<file path="src/rtl/dm_arb_pkg.sv">
// Shared types and constants for the data-memory port arbiter.
//   state_t        : arbiter FSM states (IDLE -> ACCESS -> RESP -> IDLE)
//   ID_A / ID_B    : requester identifiers used for winner tracking
//   lock_cnt_width : width of a counter that must hold 0..lock_max
package dm_arb_pkg;

  typedef enum logic [1:0] {
    IDLE   = 2'd0,
    ACCESS = 2'd1,
    RESP   = 2'd2
  } state_t;

  localparam logic ID_A = 1'b0;
  localparam logic ID_B = 1'b1;

  function automatic int lock_cnt_width(input int lock_max);
    return $clog2(lock_max + 1);
  endfunction

endpackage

</file>
<file path="src/rtl/dm_port_arbiter_rr_pick2.sv">
// Combinational two-way round-robin picker with bounded lock.
//   req[1:0]    : bit 0 = requester A, bit 1 = requester B
//   last_winner : id of the previous winner
//   lock        : previous winner asks to keep priority
//   lock_cnt    : consecutive locked wins already taken by last_winner
//   gnt[1:0]    : one-hot grant (all zero when nobody requests)
//   win_id      : id of the granted requester (ID_A when idle)
module rr_pick2
  import dm_arb_pkg::*;
#(
  parameter int LOCK_MAX   = 4,
  parameter int LOCK_CNT_W = 3
) (
  input  logic [1:0]            req,
  input  logic                  last_winner,
  input  logic                  lock,
  input  logic [LOCK_CNT_W-1:0] lock_cnt,
  output logic [1:0]            gnt,
  output logic                  win_id
);

  logic keep;

  always_comb begin
    // On a tie the previous winner may stay on top only while its lock
    // budget lasts; otherwise priority flips to the other requester.
    keep   = lock && (lock_cnt < LOCK_CNT_W'(LOCK_MAX));
    win_id = ID_A;
    gnt    = 2'b00;
    case (req)
      2'b01: begin
        win_id = ID_A;
        gnt    = 2'b01;
      end
      2'b10: begin
        win_id = ID_B;
        gnt    = 2'b10;
      end
      2'b11: begin
        win_id = keep ? last_winner : ~last_winner;
        gnt    = (win_id == ID_B) ? 2'b10 : 2'b01;
      end
      default: begin
        win_id = ID_A;
        gnt    = 2'b00;
      end
    endcase
  end

endmodule

</file>
<file path="src/rtl/dm_port_arbiter.sv">
// Shares the single-port data memory between requester A (MEM stage) and
// requester B (debug/DMA). Round-robin arbitration with a bounded lock;
// one transaction per three cycles (IDLE arbitrates, ACCESS drives the DM,
// RESP returns done/rdata to the winner).
//   clk, reset     : clock; synchronous active-low reset
//   x_req/we/lock  : request, write enable, lock request (x = a, b)
//   x_addr/wdata/pc: byte address, store data, instruction PC
//   x_gnt          : combinational grant, inputs captured at this edge
//   x_done/x_rdata : completion pulse and read data (rdata held between)
//   dm_*           : memory interface, driven only during ACCESS
//   err            : misaligned access dropped (pulses with done)
//   busy           : FSM not in IDLE
module dm_port_arbiter
  import dm_arb_pkg::*;
#(
  parameter int AW       = 32,
  parameter int DW       = 32,
  parameter int LOCK_MAX = 4
) (
  input  logic          clk,
  input  logic          reset,
  input  logic          a_req,
  input  logic          a_we,
  input  logic          a_lock,
  input  logic [AW-1:0] a_addr,
  input  logic [DW-1:0] a_wdata,
  input  logic [31:0]   a_pc,
  output logic          a_gnt,
  output logic          a_done,
  output logic [DW-1:0] a_rdata,
  input  logic          b_req,
  input  logic          b_we,
  input  logic          b_lock,
  input  logic [AW-1:0] b_addr,
  input  logic [DW-1:0] b_wdata,
  input  logic [31:0]   b_pc,
  output logic          b_gnt,
  output logic          b_done,
  output logic [DW-1:0] b_rdata,
  output logic [AW-1:0] dm_addr,
  output logic          dm_we,
  output logic [DW-1:0] dm_wdata,
  output logic [31:0]   dm_pc,
  input  logic [DW-1:0] dm_rdata,
  output logic          err,
  output logic          busy
);

  localparam int LOCK_CNT_W = lock_cnt_width(LOCK_MAX);

  state_t                state, state_nxt;
  logic                  id_q;
  logic                  we_q;
  logic [AW-1:0]         addr_q;
  logic [DW-1:0]         wdata_q;
  logic [31:0]           pc_q;
  logic                  mis_q;
  logic                  last_winner;
  logic [LOCK_CNT_W-1:0] lock_cnt;
  logic [DW-1:0]         a_rdata_q;
  logic [DW-1:0]         b_rdata_q;

  logic [1:0]            pick_gnt;
  logic                  pick_id;
  logic                  prev_lock;
  logic                  win_lock;
  logic                  take;
  logic                  in_access;
  logic                  in_resp;

  // Only the previous winner's lock matters for keeping priority.
  assign prev_lock = (last_winner == ID_B) ? b_lock : a_lock;
  assign win_lock  = (pick_id == ID_B) ? b_lock : a_lock;

  rr_pick2 #(
    .LOCK_MAX  (LOCK_MAX),
    .LOCK_CNT_W(LOCK_CNT_W)
  ) u_pick (
    .req        ({b_req, a_req}),
    .last_winner(last_winner),
    .lock       (prev_lock),
    .lock_cnt   (lock_cnt),
    .gnt        (pick_gnt),
    .win_id     (pick_id)
  );

  // Grants are suppressed while reset is held so nothing is promised that
  // the register stage will not capture.
  assign take  = (state == IDLE) && reset && (|pick_gnt);
  assign a_gnt = take & pick_gnt[0];
  assign b_gnt = take & pick_gnt[1];

  assign mis_q     = |addr_q[1:0];
  assign in_access = (state == ACCESS);
  assign in_resp   = (state == RESP) && reset;

  assign dm_addr  = in_access ? addr_q  : '0;
  assign dm_wdata = in_access ? wdata_q : '0;
  assign dm_pc    = in_access ? pc_q    : '0;
  assign dm_we    = in_access & we_q & ~mis_q & reset;

  assign a_done  = in_resp & (id_q == ID_A);
  assign b_done  = in_resp & (id_q == ID_B);
  assign err     = in_resp & mis_q;
  assign a_rdata = a_rdata_q;
  assign b_rdata = b_rdata_q;
  assign busy    = (state != IDLE);

  always_comb begin
    state_nxt = state;
    case (state)
      IDLE:    if (take) state_nxt = ACCESS;
      ACCESS:  state_nxt = RESP;
      RESP:    state_nxt = IDLE;
      default: state_nxt = IDLE;
    endcase
  end

  always_ff @(posedge clk) begin
    if (!reset) begin
      state       <= IDLE;
      id_q        <= ID_A;
      we_q        <= 1'b0;
      addr_q      <= '0;
      wdata_q     <= '0;
      pc_q        <= '0;
      last_winner <= ID_B;
      lock_cnt    <= '0;
      a_rdata_q   <= '0;
      b_rdata_q   <= '0;
    end else begin
      state <= state_nxt;
      // IDLE -> ACCESS: capture the winner's request
      if (take) begin
        id_q        <= pick_id;
        we_q        <= (pick_id == ID_B) ? b_we    : a_we;
        addr_q      <= (pick_id == ID_B) ? b_addr  : a_addr;
        wdata_q     <= (pick_id == ID_B) ? b_wdata : a_wdata;
        pc_q        <= (pick_id == ID_B) ? b_pc    : a_pc;
        last_winner <= pick_id;
        // Only back-to-back locked wins by the same id consume the budget;
        // the counter saturates so it never wraps back into "may keep".
        if ((pick_id == last_winner) && win_lock) begin
          if (lock_cnt != LOCK_CNT_W'(LOCK_MAX))
            lock_cnt <= lock_cnt + LOCK_CNT_W'(1);
        end else begin
          lock_cnt <= '0;
        end
      end
      // ACCESS -> RESP: capture read data for the winner only
      if (state == ACCESS) begin
        if (id_q == ID_B) b_rdata_q <= dm_rdata;
        else              a_rdata_q <= dm_rdata;
      end
    end
  end

endmodule

</file>
<file path="config.mk">
export PLATFORM = ihp-sg13g2
export DESIGN_NAME = dm_port_arbiter
export DESIGN_NICKNAME = d
export VERILOG_FILES = /design/src/rtl/dm_arb_pkg.sv /design/src/rtl/dm_port_arbiter_rr_pick2.sv /design/src/rtl/dm_port_arbiter.sv
export SDC_FILE = /design/constraint.sdc
export NUM_CORES = 1
export LEC_CHECK = 0
export BUFFER_PORTS_ARGS = -buffer_cell sg13g2_buf_2
export CORE_ASPECT_RATIO = 1.25
export CORE_UTILIZATION = 45
export DETAILED_ROUTE_END_ITERATION = 6
export GPL_TIMING_DRIVEN = 0
export PLACE_DENSITY = 0.75
export SLEW_MARGIN = 20
export SYNTH_ARGS = -nofsm -noshare
export SYNTH_HDL_FRONTEND = slang
export SYNTH_SLANG_ARGS = --single-unit
</file>
<file path="constraint.sdc">
create_clock -name clk -period 3 [get_ports clk]
set_input_delay 0 -clock clk [delete_from_list [all_inputs] [get_ports clk]]
set_output_delay 0 -clock clk [all_outputs]
set_load 0.005 [all_outputs]
</file>
; ---- Word level (Yosys, flattened, before mapping)
; Cells that the tools add are included.
[op_classes]
n_addsub = 1
magnitude_cmp = 1
eq_ne = 9
mux = 17
bitwise_logic = 11
reduce_logical = 12
[ops]
columns = op, count
row1 = 2-to-1 mux 32 bit, 6
row2 = bitwise AND 1 bit, 8
row3 = == test 2 bit (second input constant), 3
row4 = 2-to-1 mux 3 bit, 2
row5 = case mux 2 bit (3 select lines), 1
row6 = AND reduction 2 bit, 3
row7 = logical AND 1 bit, 5
row8 = == test 2 x 1 -> 1 bit (second input constant), 2
row9 = 2-to-1 mux 1 bit, 4
row10 = 2-to-1 mux 2 bit, 2
row11 = case mux 2 bit (2 select lines), 1
row12 = OR reduction 2 bit, 2
row13 = adder 3 x 1 -> 3 bit (second input constant), 1
row14 = less-than comparator 3 bit (second input constant), 1
row15 = != test 3 bit (second input constant), 1
row16 = inverter 1 bit, 3
row17 = logical NOT 2 bit, 1
row18 = != test 2 x 1 -> 1 bit (second input constant), 1
row19 = != test 2 bit (second input constant), 1
row20 = case mux 1 bit (2 select lines), 1
row21 = nonzero test 2 bit, 1
row22 = == test 1 bit, 1
[totals]
regBits = 168
inputBits = 232
elab_cells = 61

; ---- Logic depth before layout (Yosys ltp)
; Gate-level depths: netlist (run 1).
[logic_depth]
word_depth = 9
ltp_mapped = 9
depth_no_buf = 6

; ---- Cells and area by module
; From an unflattened synthesis (run 1), not the netlist that was laid out.
[unflattened]
hier_cells = 979
hier_area_um2 = 16913.8
[by_module_without_submodules]
columns = mod, n_inst, cells_each, area_each_um2
row1 = dm_port_arbiter, 1, 971, 16833.9
row2 = rr_pick2, 1, 8, 79.8

; ---- Worst setup path after synthesis (run 1)
; Ideal clock, no wire load.
[synth_path]
path_type = reg2reg
startpoint = register lock_cnt[2]
endpoint = register addr_q[28]
setup_ns = 0.124
t_arrival_ns = 0.942
required_time_ns = 2.876
slack_ns = 1.934
stages_incl_launch_ff = 10
n_path_buf = 4
path_cell_list = dfrbpq_1 > buf_16 > nand2b_1 > mux2_2 > a21oi_2 > buf_8 > buf_16 > buf_8 > nor3_1 > nor3_2
[synth_between]
elab_chain_len = 7
word_cells_on_any_way = 9
classes_between = order compare: 1 / mux: 5 / reduce/logical: 3
[synth_rtl]
columns = element, line_no
row1 = from (decl), dm_port_arbiter.sv:59  ; logic [LOCK_CNT_W-1:0] lock_cnt;
row2 = from (signal assigned), dm_port_arbiter.sv:145  ; lock_cnt <= lock_cnt + LOCK_CNT_W'(1);
row3 = less-than comparator 3 bit *, dm_port_arbiter_rr_pick2.sv:27  ; keep = lock && (lock_cnt < LOCK_CNT_W'(LOCK_MAX));
row4 = logical AND 1 bit *, dm_port_arbiter_rr_pick2.sv:27
row5 = 2-to-1 mux 1 bit *, dm_port_arbiter_rr_pick2.sv:40  ; win_id = keep ? last_winner : ~last_winner;
row6 = 2-to-1 mux 2 bit, dm_port_arbiter_rr_pick2.sv:41  ; gnt = (win_id == ID_B) ? 2'b10 : 2'b01;
row7 = case mux 2 bit (3 select lines), dm_port_arbiter_rr_pick2.sv:30  ; case (req)
row8 = OR reduction 2 bit, dm_port_arbiter.sv:89  ; assign take = (state == IDLE) && reset && (|pick_gnt);
row9 = logical AND 1 bit, dm_port_arbiter.sv:89
row10 = to (signal assigned), dm_port_arbiter.sv:137  ; addr_q <= (pick_id == ID_B) ? b_addr : a_addr;
row11 = to (decl), dm_port_arbiter.sv:54  ; logic [AW-1:0] addr_q;
; Mark *: on every way between the ends. The rest lies on a longest branch, timed or not.
; A chain may end at the register's enable or synchronous reset.

; ---- Final worst setup path (run 1)
[layout_path]
startpoint = register lock_cnt[2]
endpoint = register pc_q[14]
[layout_between]
elab_chain_len = 7
word_cells_on_any_way = 9
classes_between = order compare: 1 / mux: 5 / reduce/logical: 3
[layout_rtl]
columns = element, line_no
row1 = less-than comparator 3 bit *, dm_port_arbiter_rr_pick2.sv:27
row2 = logical AND 1 bit *, dm_port_arbiter_rr_pick2.sv:27
row3 = 2-to-1 mux 1 bit *, dm_port_arbiter_rr_pick2.sv:40
row4 = 2-to-1 mux 2 bit, dm_port_arbiter_rr_pick2.sv:41
row5 = case mux 2 bit (3 select lines), dm_port_arbiter_rr_pick2.sv:30
row6 = OR reduction 2 bit, dm_port_arbiter.sv:89
row7 = logical AND 1 bit, dm_port_arbiter.sv:89
row8 = to (signal assigned), dm_port_arbiter.sv:139  ; pc_q <= (pick_id == ID_B) ? b_pc : a_pc;
row9 = to (decl), dm_port_arbiter.sv:56  ; logic [31:0] pc_q;
; Marks and branches as above.

==> impl_metrics.json, run 1 <==
{
  "crit_path_end_kind": "register",
  "rows": 56,
  "crit_chain": "buf_16, nand3b_1, o21ai_1, o21ai_1, buf_8, buf_1, buf_16, buf_1, buf_16, buf_1, nor3_2, nor3_2, dlygate4sd3_1",
  "wl_metal3_um": 24300,
  "place_congestion": 0.6229,
  "grt_pass1_vias": 11320,
  "cp_slowest_cell": "buf_1",
  "status": "finished, violations left",
  "hpwl_um": 41240,
  "drcViolationCount": 0,
  "drv_cap": 0,
  "synthFlopType": "dfrbpq_1",
  "path_buf_inv": 8,
  "ys_seq_area_share_pct": 50.04,
  "fin_crit_ns": 2.622,
  "syn_avg_cell_area_um2": 16.33,
  "cts_tree": "built",
  "p_int_uw": 5394,
  "max_freq_mhz": 381.4,
  "yosysTopAreaCell": "dfrbpq_1",
  "cts_buffers": 49,
  "dieArea_um2": 51240,
  "die_w_um": 206.0,
  "p_clk_share_pct": 35.3,
  "metal2_length_um": 30530,
  "finalClockSkew_ns": 0.004310,
  "port_buffers": 396,
  "cts.clk_slew.worst_paths_ns": 0.03,
  "failed_checks": "max-fanout violations",
  "swShare_pct": 19.65,
  "rsz0062_at_grt": "no",
  "hold_class": "in2reg",
  "drt_first_pass_iters": 5,
  "finish.net_count": 2181,
  "grt_max_degree": 17,
  "yosys-top-cells-area": "dfrbpq_1, nor3_1, o21ai_1",
  "antenna_cells": 0,
  "io_pins": 399,
  "crit_arrival_ns": 2.88,
  "syn_area_um2": 16450,
  "start_util_pct": 45.60,
  "cts_sinks": 168,
  "cp-start-kind": "register",
  "ir_worst_vdd_v": 0.007309,
  "ys_types": 29,
  "drt-initial-drc-count": 1029,
  "drive_gt1_share_pct": 28.24,
  "fin_cells": 1955,
  "grt_pass1_wl_um": 87970,
  "syn_inst": 1007,
  "antenna_found_initial": 0,
  "p_per_area_nw_per_um2": 246.4,
  "yosysMostFrequentCell": "nor3_1",
  "worst_pin_slew_ns": 0.5521,
  "nFillCells": 1458,
  "ys_seq_elements": 168,
  "vias": 11450,
  "seq_power_share_pct": 49.0,
  "pwr-share-comb_pct": 15.7,
  "required_ns": 3.26,
  "critPathKind": "reg2reg",
  "p_switching_uw": 1320,
  "gr-usage-all-layers_pct": 15.34,
  "ctsResizeCount": 0,
  "clk_latency_ns": 0.37,
  "cts_root_buf": "buf_8",
  "nWellTaps": 0,
  "die_height_um": 248.7,
  "final.period_utilization_pct": 87.41,
  "overflow": 0,
  "syn2layout_area_growth_pct": 65.67,
  "slowest_delay_ns": 0.43,
  "crit_family": "buffers and inverters",
  "final-hold-violation-count": 0,
  "synth_top_area_share_pct": 50.04,
  "wl_per_cell_um": 30.68,
  "clockBufferDepth": 3,
  "core_um2": 36070,
  "routed_wl_um": 59990,
  "synth_common_cells": "nor3_1, dfrbpq_1, o21ai_1",
  "viasPerCell": 5.857,
  "place_inst": 1670,
  "drv_fanout": 1,
  "crit_fanout": 8,
  "leakagePower_uw": 0.8255,
  "slew_headroom_pct": 77.98,
  "fin_tns_setup_ns": 0,
  "final_antenna_net_count": 0,
  "maxSlewViolCount": 0,
  "yosys_warnings": 1,
  "setup_viol": 0,
  "routed-wl-metal4_um": 5145,
  "h-tree-depth": 5
}
==> metal layers <==
metal | vias to the layer above | track usage (%) | part of all wire (%)
Metal4 | 4 | 1.699 | 8.6
Metal3 | 732 | 21.48 | 41
Metal5 | - | 0 | 0.012
Metal2 | 5350 | 40.33 | 51
Metal1 | 5364 | - | -
==> sequential cells by signal (all words and copies together), names as in the netlist <==
name,flops
a_rdata,32
addr_q,32
b_rdata,32
id_q,1
last_winner,1
lock_cnt,3
pc_q,32
state,2
wdata_q,32
we_q,1
==> per-stage QoR <==
step	setup slack (ns)	hold slack [ns]	utilization, %	area [µm²]	total power [µW]
after floorplan	1.934	0.05700	-	17660	3713
after global placement	1.838	0.1778	58.92	21250	4006
after detailed placement	0.7774	0.1791	60.93	21980	4072
after CTS	0.3968	0.01446	75.54	27250	6658
after global routing	0.2575	0.06545	75.54	27250	6903
final	0.3777	0.02191	75.54	27250	6715
==> repair_timing <==
action	in CTS	in global routing
hold buffers	228	0
setup buffers	0	0
hold endpoints to repair	162	0
==> worst min-delay path, cell delays in order <==
cell and delay, ns:
buf_8 0.06, nand4_1 0.05, nand3_1 0.13, o21ai_1 0.07
nand2_1 0.04
==> cells in the final DEF, fill, tap and decap left out, types with 66 or more instances in the layout <==
cell type,instances
buf_2,433
nor3_1,263
dlygate4sd3_1,228
dfrbpq_1,168
tiehi,168
buf_1,135
o21ai_1,103
and2_1,98
nand2_1,69
a21oi_1,66
==> layout make-up <==
type | count | area, µm² | share of cell area (%)
Buffer | 106 | 1442 | 5.294
Clock buffer | 49 | 1504 | 5.520
Clock inverter | 8 | 43.55 | 0.1598
Inverter | 7 | 50.80 | 0.1864
Multi-Input combinational cell | 725 | 6717 | 24.65
Sequential cell | 168 | 8230 | 30.20
Tie cell | 168 | 1219 | 4.475
Timing Repair Buffer | 724 | 8041 | 29.51
==> power groups by stage <==
stage | combinational, µW | sequential (µW) | clock (µW)
floorplan | 413 | 3300 | 0
global placement | 699 | 3310 | 0
detailed placement | 759 | 3310 | 0
CTS | 1000 | 3290 | 2370
global route | 1120 | 3300 | 2480
finish | 1050 | 3290 | 2370
==> cell families after synthesis <==
group	Yosys count	synth area share [%]
flip-flops	168	50.04
buffers and inverters	113	9.079
AO/OA/AOI/OAI	173	9.619
AND/OR/NAND/NOR	551	31.10
multiplexers	1	0.1213
other	1	0.04413
==> worst paths after layout <==
| check | from | end | slack (ns) | depth (start not counted) |
|---|---|---|---|---|
| worst max register to register | lock_cnt[2]$_SDFFE_PN0P_ | pc_q[14]$_SDFFE_PN0P_ | 0.38 | 13 |
| worst min-delay path | b_req | lock_cnt[2]$_SDFFE_PN0P_ | 0.02 | 5 |
| worst min register to register | b_rdata[6]$_SDFFE_PN0P_ | b_rdata[6]$_SDFFE_PN0P_ | 0.30 | 2 |
| worst max-delay path | lock_cnt[2]$_SDFFE_PN0P_ | pc_q[14]$_SDFFE_PN0P_ | 0.38 | 13 |
Power figures use the tool's default switching activity.
==> inputs of run 2 (changes only) <==
- ABC_AREA: unset -> 1
- CORE_UTILIZATION: 45 -> 37
- PLACE_DENSITY: 0.75 -> unset
- clock period: 3 -> 2.6 ns (I/O delays scaled with it)
==> run 2 against run 1 <==
The run still ends with max-fanout violations unresolved. Synthesized cell count shrank 1.1%. Flip-flop and latch count stayed put. Total power is 16% higher. Final cell count decreased by 0.87%. Sequential power increased by 16%. Count of clock-buffer cells in the layout unchanged. Clock skew increased by 0.0069 ns. First-iteration DRC count down 33%. Wire length shrank 11%. Highest routed layer is now Metal4.
==> impl_metrics.json, run 2 <==
{
  "metal2_length_um": 27350,
  "routed-wl-metal4_um": 2862,
  "final_antenna_net_count": 0,
  "overflow": 0,
  "maxSlewViolCount": 0,
  "status": "finished, violations left",
  "nFillCells": 2065,
  "nWellTaps": 0,
  "cts_sinks": 168,
  "drive_gt1_share_pct": 27.92,
  "clockBufferDepth": 3,
  "layout_commonest_cell": "buf_2",
  "multiInputGateArea_um2": 5476,
  "viasPerCell": 5.328,
  "h-tree-depth": 5,
  "reg2reg_setup_slack_ns": 0.36,
  "io_pins": 399,
  "drt_first_pass_iters": 4,
  "fin_tns_setup_ns": 0,
  "synth_top_area_share_pct": 52.25,
  "final-hold-violation-count": 0,
  "wl_per_cell_um": 27.49,
  "slew_headroom_pct": 86.00,
  "die_height_um": 265.7,
  "synth_common_cells": "dfrbpq_1, inv_1, a21oi_1",
  "p_per_area_nw_per_um2": 292.2,
  "required_ns": 2.85,
  "cts_tree": "built",
  "final-seq-area_um2": 8230,
  "final.period_utilization_pct": 90.18,
  "hpwl_um": 39310,
  "grt_max_degree": 17,
  "crit_fanout": 8,
  "critPathKind": "in2reg",
  "failed_checks": "max-fanout violations",
  "rows": 60,
  "start_util_pct": 37.78,
  "drv_fanout": 1,
  "drcViolationCount": 0,
  "antenna_cells": 0,
  "crit_arrival_ns": 2.60,
  "ys_types": 27,
  "drv_cap": 0,
  "leakagePower_uw": 1.185,
  "routed_wl_um": 53270,
  "utilization_pct": 63.76,
  "ir_worst_vdd_v": 0.01012,
  "whs_path_depth": 7,
  "die_w_um": 219.5,
  "cp-start-kind": "input port",
  "final_cell_mix": "buf_2, dlygate4sd3_1, inv_1, dfrbpq_1, tiehi",
  "yosys_warnings": 1,
  "cts_setup_buffers": 0,
  "vias": 10330,
  "hold_class": "in2reg",
  "min_to": "lock_cnt[2]$_SDFFE_PN0P_",
  "syn2layout_area_growth_pct": 68.79,
  "grt_pass1_wl_um": 79290,
  "cts.clk_slew.worst_paths_ns": 0.03,
  "max_freq_mhz": 426.5,
  "finish.net_count": 2164,
  "syn_inst": 996,
  "antenna_found_initial": 0,
  "fin_crit_ns": 2.345,
  "min-delay-start": "b_lock",
  "synthFlopType": "dfrbpq_1",
  "ys_seq_area_share_pct": 52.25,
  "clk_latency_ns": 0.38,
  "worstRegToRegCells": 15,
  "grt_pass1_vias": 10770,
  "cts_buffers": 49,
  "syn_avg_cell_area_um2": 15.81,
  "syn_area_um2": 15750,
  "cts_root_buf": "buf_8",
  "place_area_um2": 21180,
  "place_congestion": 0.6024,
  "dieArea_um2": 58330,
  "setup_viol": 0,
  "ys_seq_elements": 168,
  "rsz0062_at_grt": "no",
  "fin_cells": 1938,
  "yosys-top-cells-area": "dfrbpq_1, a221oi_1, a21oi_1",
  "core_um2": 41690,
  "yosysTopAreaCell": "dfrbpq_1",
  "holdWs_ns": 0.03230,
  "finalClockSkew_ns": 0.01119,
  "gr-usage-all-layers_pct": 12.03,
  "timing.rr.start": "lock_cnt[2]$_SDFFE_PN0P_",
  "final_area_um2": 26590,
  "place_inst": 1645,
  "drt-initial-drc-count": 694,
  "crit_path_end_kind": "register",
  "reg2reg_to": "pc_q[23]$_SDFFE_PN0P_",
  "wl_metal3_um": 23060,
  "worst_pin_slew_ns": 0.3511,
  "yosysMostFrequentCell": "dfrbpq_1",
  "port_buffers": 397
}
run 2: critical path, stage by stage:
cell	delay, ns
dlygate4sd3_1	0.38
buf_2	0.13
inv_4	0.04
buf_1	0.24
nor2_1	0.12
nand2b_2	0.05
buf_8	0.08
buf_1	0.24
buf_8	0.15
buf_2	0.16
buf_4	0.15
buf_1	0.24
a21oi_2	0.07
a221oi_1	0.15
dlygate4sd3_1	0.41
run 2: cells by family after synthesis:
logic type	synth area share, %
AOI/OAI and AO/OA	23.22
xor gates and xnor gates	0.09216
buffers and inverters	12.94
DFF	52.25
other	0.04608
and+or+nand+nor	11.45
run 2: area by class of cell:
cell class	count	share of cell area (%)
flip-flops and latches	168	30.96
repair buffers	718	30.38
multi-input cells	569	20.60
clock buffers	49	5.658
tie cells	168	4.586
plain buffers	85	4.013
inverters	173	3.651
clock inverters	8	0.1638
run 2: where the power goes:
part | switching (µW) | internal [µW]
Combinational | 587 | 637
Sequential | 44.9 | 3760
Clock | 903 | 1830
Total | 1540 | 6230
run 2: through the flow:
step,power (µW),worst slack [ns]
6_report,7769,0.2554
5_1_grt,8056,0.04020
4_1_cts,7779,0.08544
3_5_place_dp,4764,0.3134
3_3_place_gp,4690,1.384
2_1_floorplan,4329,1.564
run 2: per-layer routing:
layer	track usage [%]	part of all wire, %
Metal2	30.68	51
Metal3	18.27	43
Metal4	0.5543	5.4
Metal5	0	0
run 2: worst max-delay path by stage:
stage	start	end	slack, ns	cells past startpoint
floorplan	lock_cnt[2]$_SDFFE_PN0P_	addr_q[28]$_SDFFE_PN0P_	1.56	10
global placement	lock_cnt[2]$_SDFFE_PN0P_	pc_q[20]$_SDFFE_PN0P_	1.38	11
detailed placement	lock_cnt[2]$_SDFFE_PN0P_	pc_q[20]$_SDFFE_PN0P_	0.31	13
CTS	reset	pc_q[23]$_SDFFE_PN0P_	0.09	15
global route	reset	pc_q[23]$_SDFFE_PN0P_	0.04	15
finish	reset	pc_q[23]$_SDFFE_PN0P_	0.26	15
run 2: repair_timing:
action / CTS / global route
gates resized for setup: 0 / 2
hold endpoints to repair: 163 / 0
hold buffers: 236 / 0
setup endpoints to repair: 0 / 1
==> inputs of run 3 (changes only) <==
- ABC_AREA: 1 -> unset
==> run 3 against run 2 <==
Final cell count is 0.98% higher. Total power is 0.59% lower. Clock skew is 0.0045 ns lower. Die area is 3.8% higher. Count of clock-buffer cells in the layout stayed put. Flip-flop and latch count stayed put. Worst hold slack better by 0.0063 ns. Combinational power is 3% lower. The flow still finishes with violations (max-fanout violations). Final area is 2.6% higher. Utilization is 0.88 points lower.
==> impl_metrics.json, run 3 (synthesis gave the netlist of run 1 again) <==
{
  "status": "finished, violations left",
  "failed_checks": "max-fanout violations",
  "metal2_length_um": 29930,
  "cts_buffers": 49,
  "cts_tree": "built",
  "required_ns": 2.85,
  "rsz0062_at_grt": "no",
  "ir_worst_vdd_v": 0.007288,
  "fin_tns_setup_ns": 0,
  "syn2layout_area_growth_pct": 65.88,
  "crit_fanout": 8,
  "swShare_pct": 19.41,
  "final_antenna_net_count": 0,
  "overflow": 0,
  "vias": 10730,
  "finalWorstSetupSlack_ns": 0.2344,
  "p_switching_uw": 1499,
  "clockBufferDepth": 3,
  "core_um2": 43390,
  "dieArea_um2": 60530,
  "drv_cap": 0,
  "routed_wl_um": 57160,
  "clk_latency_ns": 0.37,
  "layout_commonest_cell": "buf_2",
  "critPathKind": "reg2reg",
  "worst_pin_slew_ns": 0.3567,
  "drive_gt1_share_pct": 28.26,
  "wl_metal3_um": 24700,
  "gr-usage-all-layers_pct": 12.31,
  "cp-start-kind": "register",
  "rows": 61,
  "nWellTaps": 0,
  "leakagePower_uw": 1.248,
  "fin_cells": 1957,
  "die_height_um": 270.7,
  "p_per_area_nw_per_um2": 283.1,
  "multiInputGateArea_um2": 6717,
  "final-seq-area_um2": 8230,
  "grt_pass1_wl_um": 84050,
  "final-hold-violation-count": 0,
  "h-tree-depth": 5,
  "cts_sinks": 168,
  "start_util_pct": 37.91,
  "drt_first_pass_iters": 5,
  "p_clk_share_pct": 35.4,
  "nFillCells": 2209,
  "cts.clk_slew.worst_paths_ns": 0.03,
  "fin_crit_ns": 2.366,
  "finalClockSkew_ns": 0.006661,
  "hold_class": "in2reg",
  "drt-initial-drc-count": 762,
  "final_cell_mix": "buf_2, nor3_1, dlygate4sd3_1, dfrbpq_1, tiehi",
  "slew_headroom_pct": 85.77,
  "drv_fanout": 1,
  "wl_per_cell_um": 29.21,
  "antenna_cells": 0,
  "place_inst": 1670,
  "antenna_found_initial": 0,
  "p_int_uw": 6223,
  "dpl_worst_slack_ns": 0.3965,
  "viasPerCell": 5.482,
  "seq_power_share_pct": 49.2,
  "place_congestion": 0.5959,
  "hpwl_um": 42940,
  "grt_max_degree": 17,
  "finish.net_count": 2183,
  "crit_arrival_ns": 2.62,
  "max_freq_mhz": 422.7,
  "port_buffers": 396,
  "drcViolationCount": 0,
  "routed-wl-metal4_um": 2526,
  "grt_pass1_vias": 11030,
  "crit_path_end_kind": "register",
  "setup_viol": 0,
  "cts_root_buf": "buf_8",
  "final.period_utilization_pct": 90.98,
  "pwr-share-comb_pct": 15.4,
  "maxSlewViolCount": 0,
  "io_pins": 399,
  "holdWs_ns": 0.03862,
  "die_w_um": 223.6
}
## run 3: critical path: stages, from the launching register on
cell and delay, ns:
dfrbpq_1 0.21, buf_16 0.10, nand3b_1 0.07, o21ai_1 0.07, o21ai_1 0.14, buf_8 0.11, buf_2 0.23, buf_16 0.14
buf_1 0.21, buf_16 0.13, buf_1 0.24, nor3_2 0.10, nor3_2 0.10, dlygate4sd3_1 0.39
## run 3: repair_timing
action / CTS / global route
gates resized for setup: 0 / 1
endpoints found under the setup margin: 0 / 8
hold buffers: 230 / 0
setup buffers: 0 / 0
hold endpoints to repair: 162 / 0
## run 3: power groups by stage
stage	sequential, µW	clock (µW)	combinational [µW]
detailed placement	3820	0	885
finish	3800	2740	1190
CTS	3800	2760	1160
global route	3810	2880	1290
floorplan	3810	0	477
global placement	3820	0	820
## run 3: worst paths after layout
path | from | end | slack, ns | depth (start not counted)
worst max-delay path | lock_cnt[2]$_SDFFE_PN0P_ | pc_q[10]$_SDFFE_PN0P_ | 0.23 | 13
worst min-delay path | a_lock | lock_cnt[2]$_SDFFE_PN0P_ | 0.04 | 5
worst max register to register | lock_cnt[2]$_SDFFE_PN0P_ | pc_q[10]$_SDFFE_PN0P_ | 0.23 | 13
worst min register to register | b_rdata[16]$_SDFFE_PN0P_ | b_rdata[16]$_SDFFE_PN0P_ | 0.30 | 2
## run 3: metrics by stage
| step | area (µm²) | util, % | power (µW) |
|---|---|---|---|
| final | 27280 | 62.88 | 7723 |
| after global routing | 27280 | 62.88 | 7974 |
| after CTS | 27280 | 62.88 | 7715 |
| after detailed placement | 21980 | 50.66 | 4709 |
| after global placement | 21250 | 48.98 | 4638 |
| after floorplan | 17660 | - | 4284 |
## run 3: cell type report
cell class,instances,area share (%)
Clock inverter,8,0.1596
Timing Repair Buffer,726,29.60
Clock buffer,49,5.513
Sequential cell,168,30.17
Inverter,7,0.1862
Buffer,106,5.287
Multi-Input combinational cell,725,24.62
Tie cell,168,4.469
## run 3: routing by layer
| metal | global-route usage (%) | vias up | share of wire, % |
|---|---|---|---|
| Metal1 | - | 5360 | - |
| Metal3 | 18.77 | 391 | 43 |
| Metal2 | 31.63 | 4976 | 52 |
| Metal5 | 0 | - | 0.010 |
| Metal4 | 0.3350 | 2 | 4.4 |
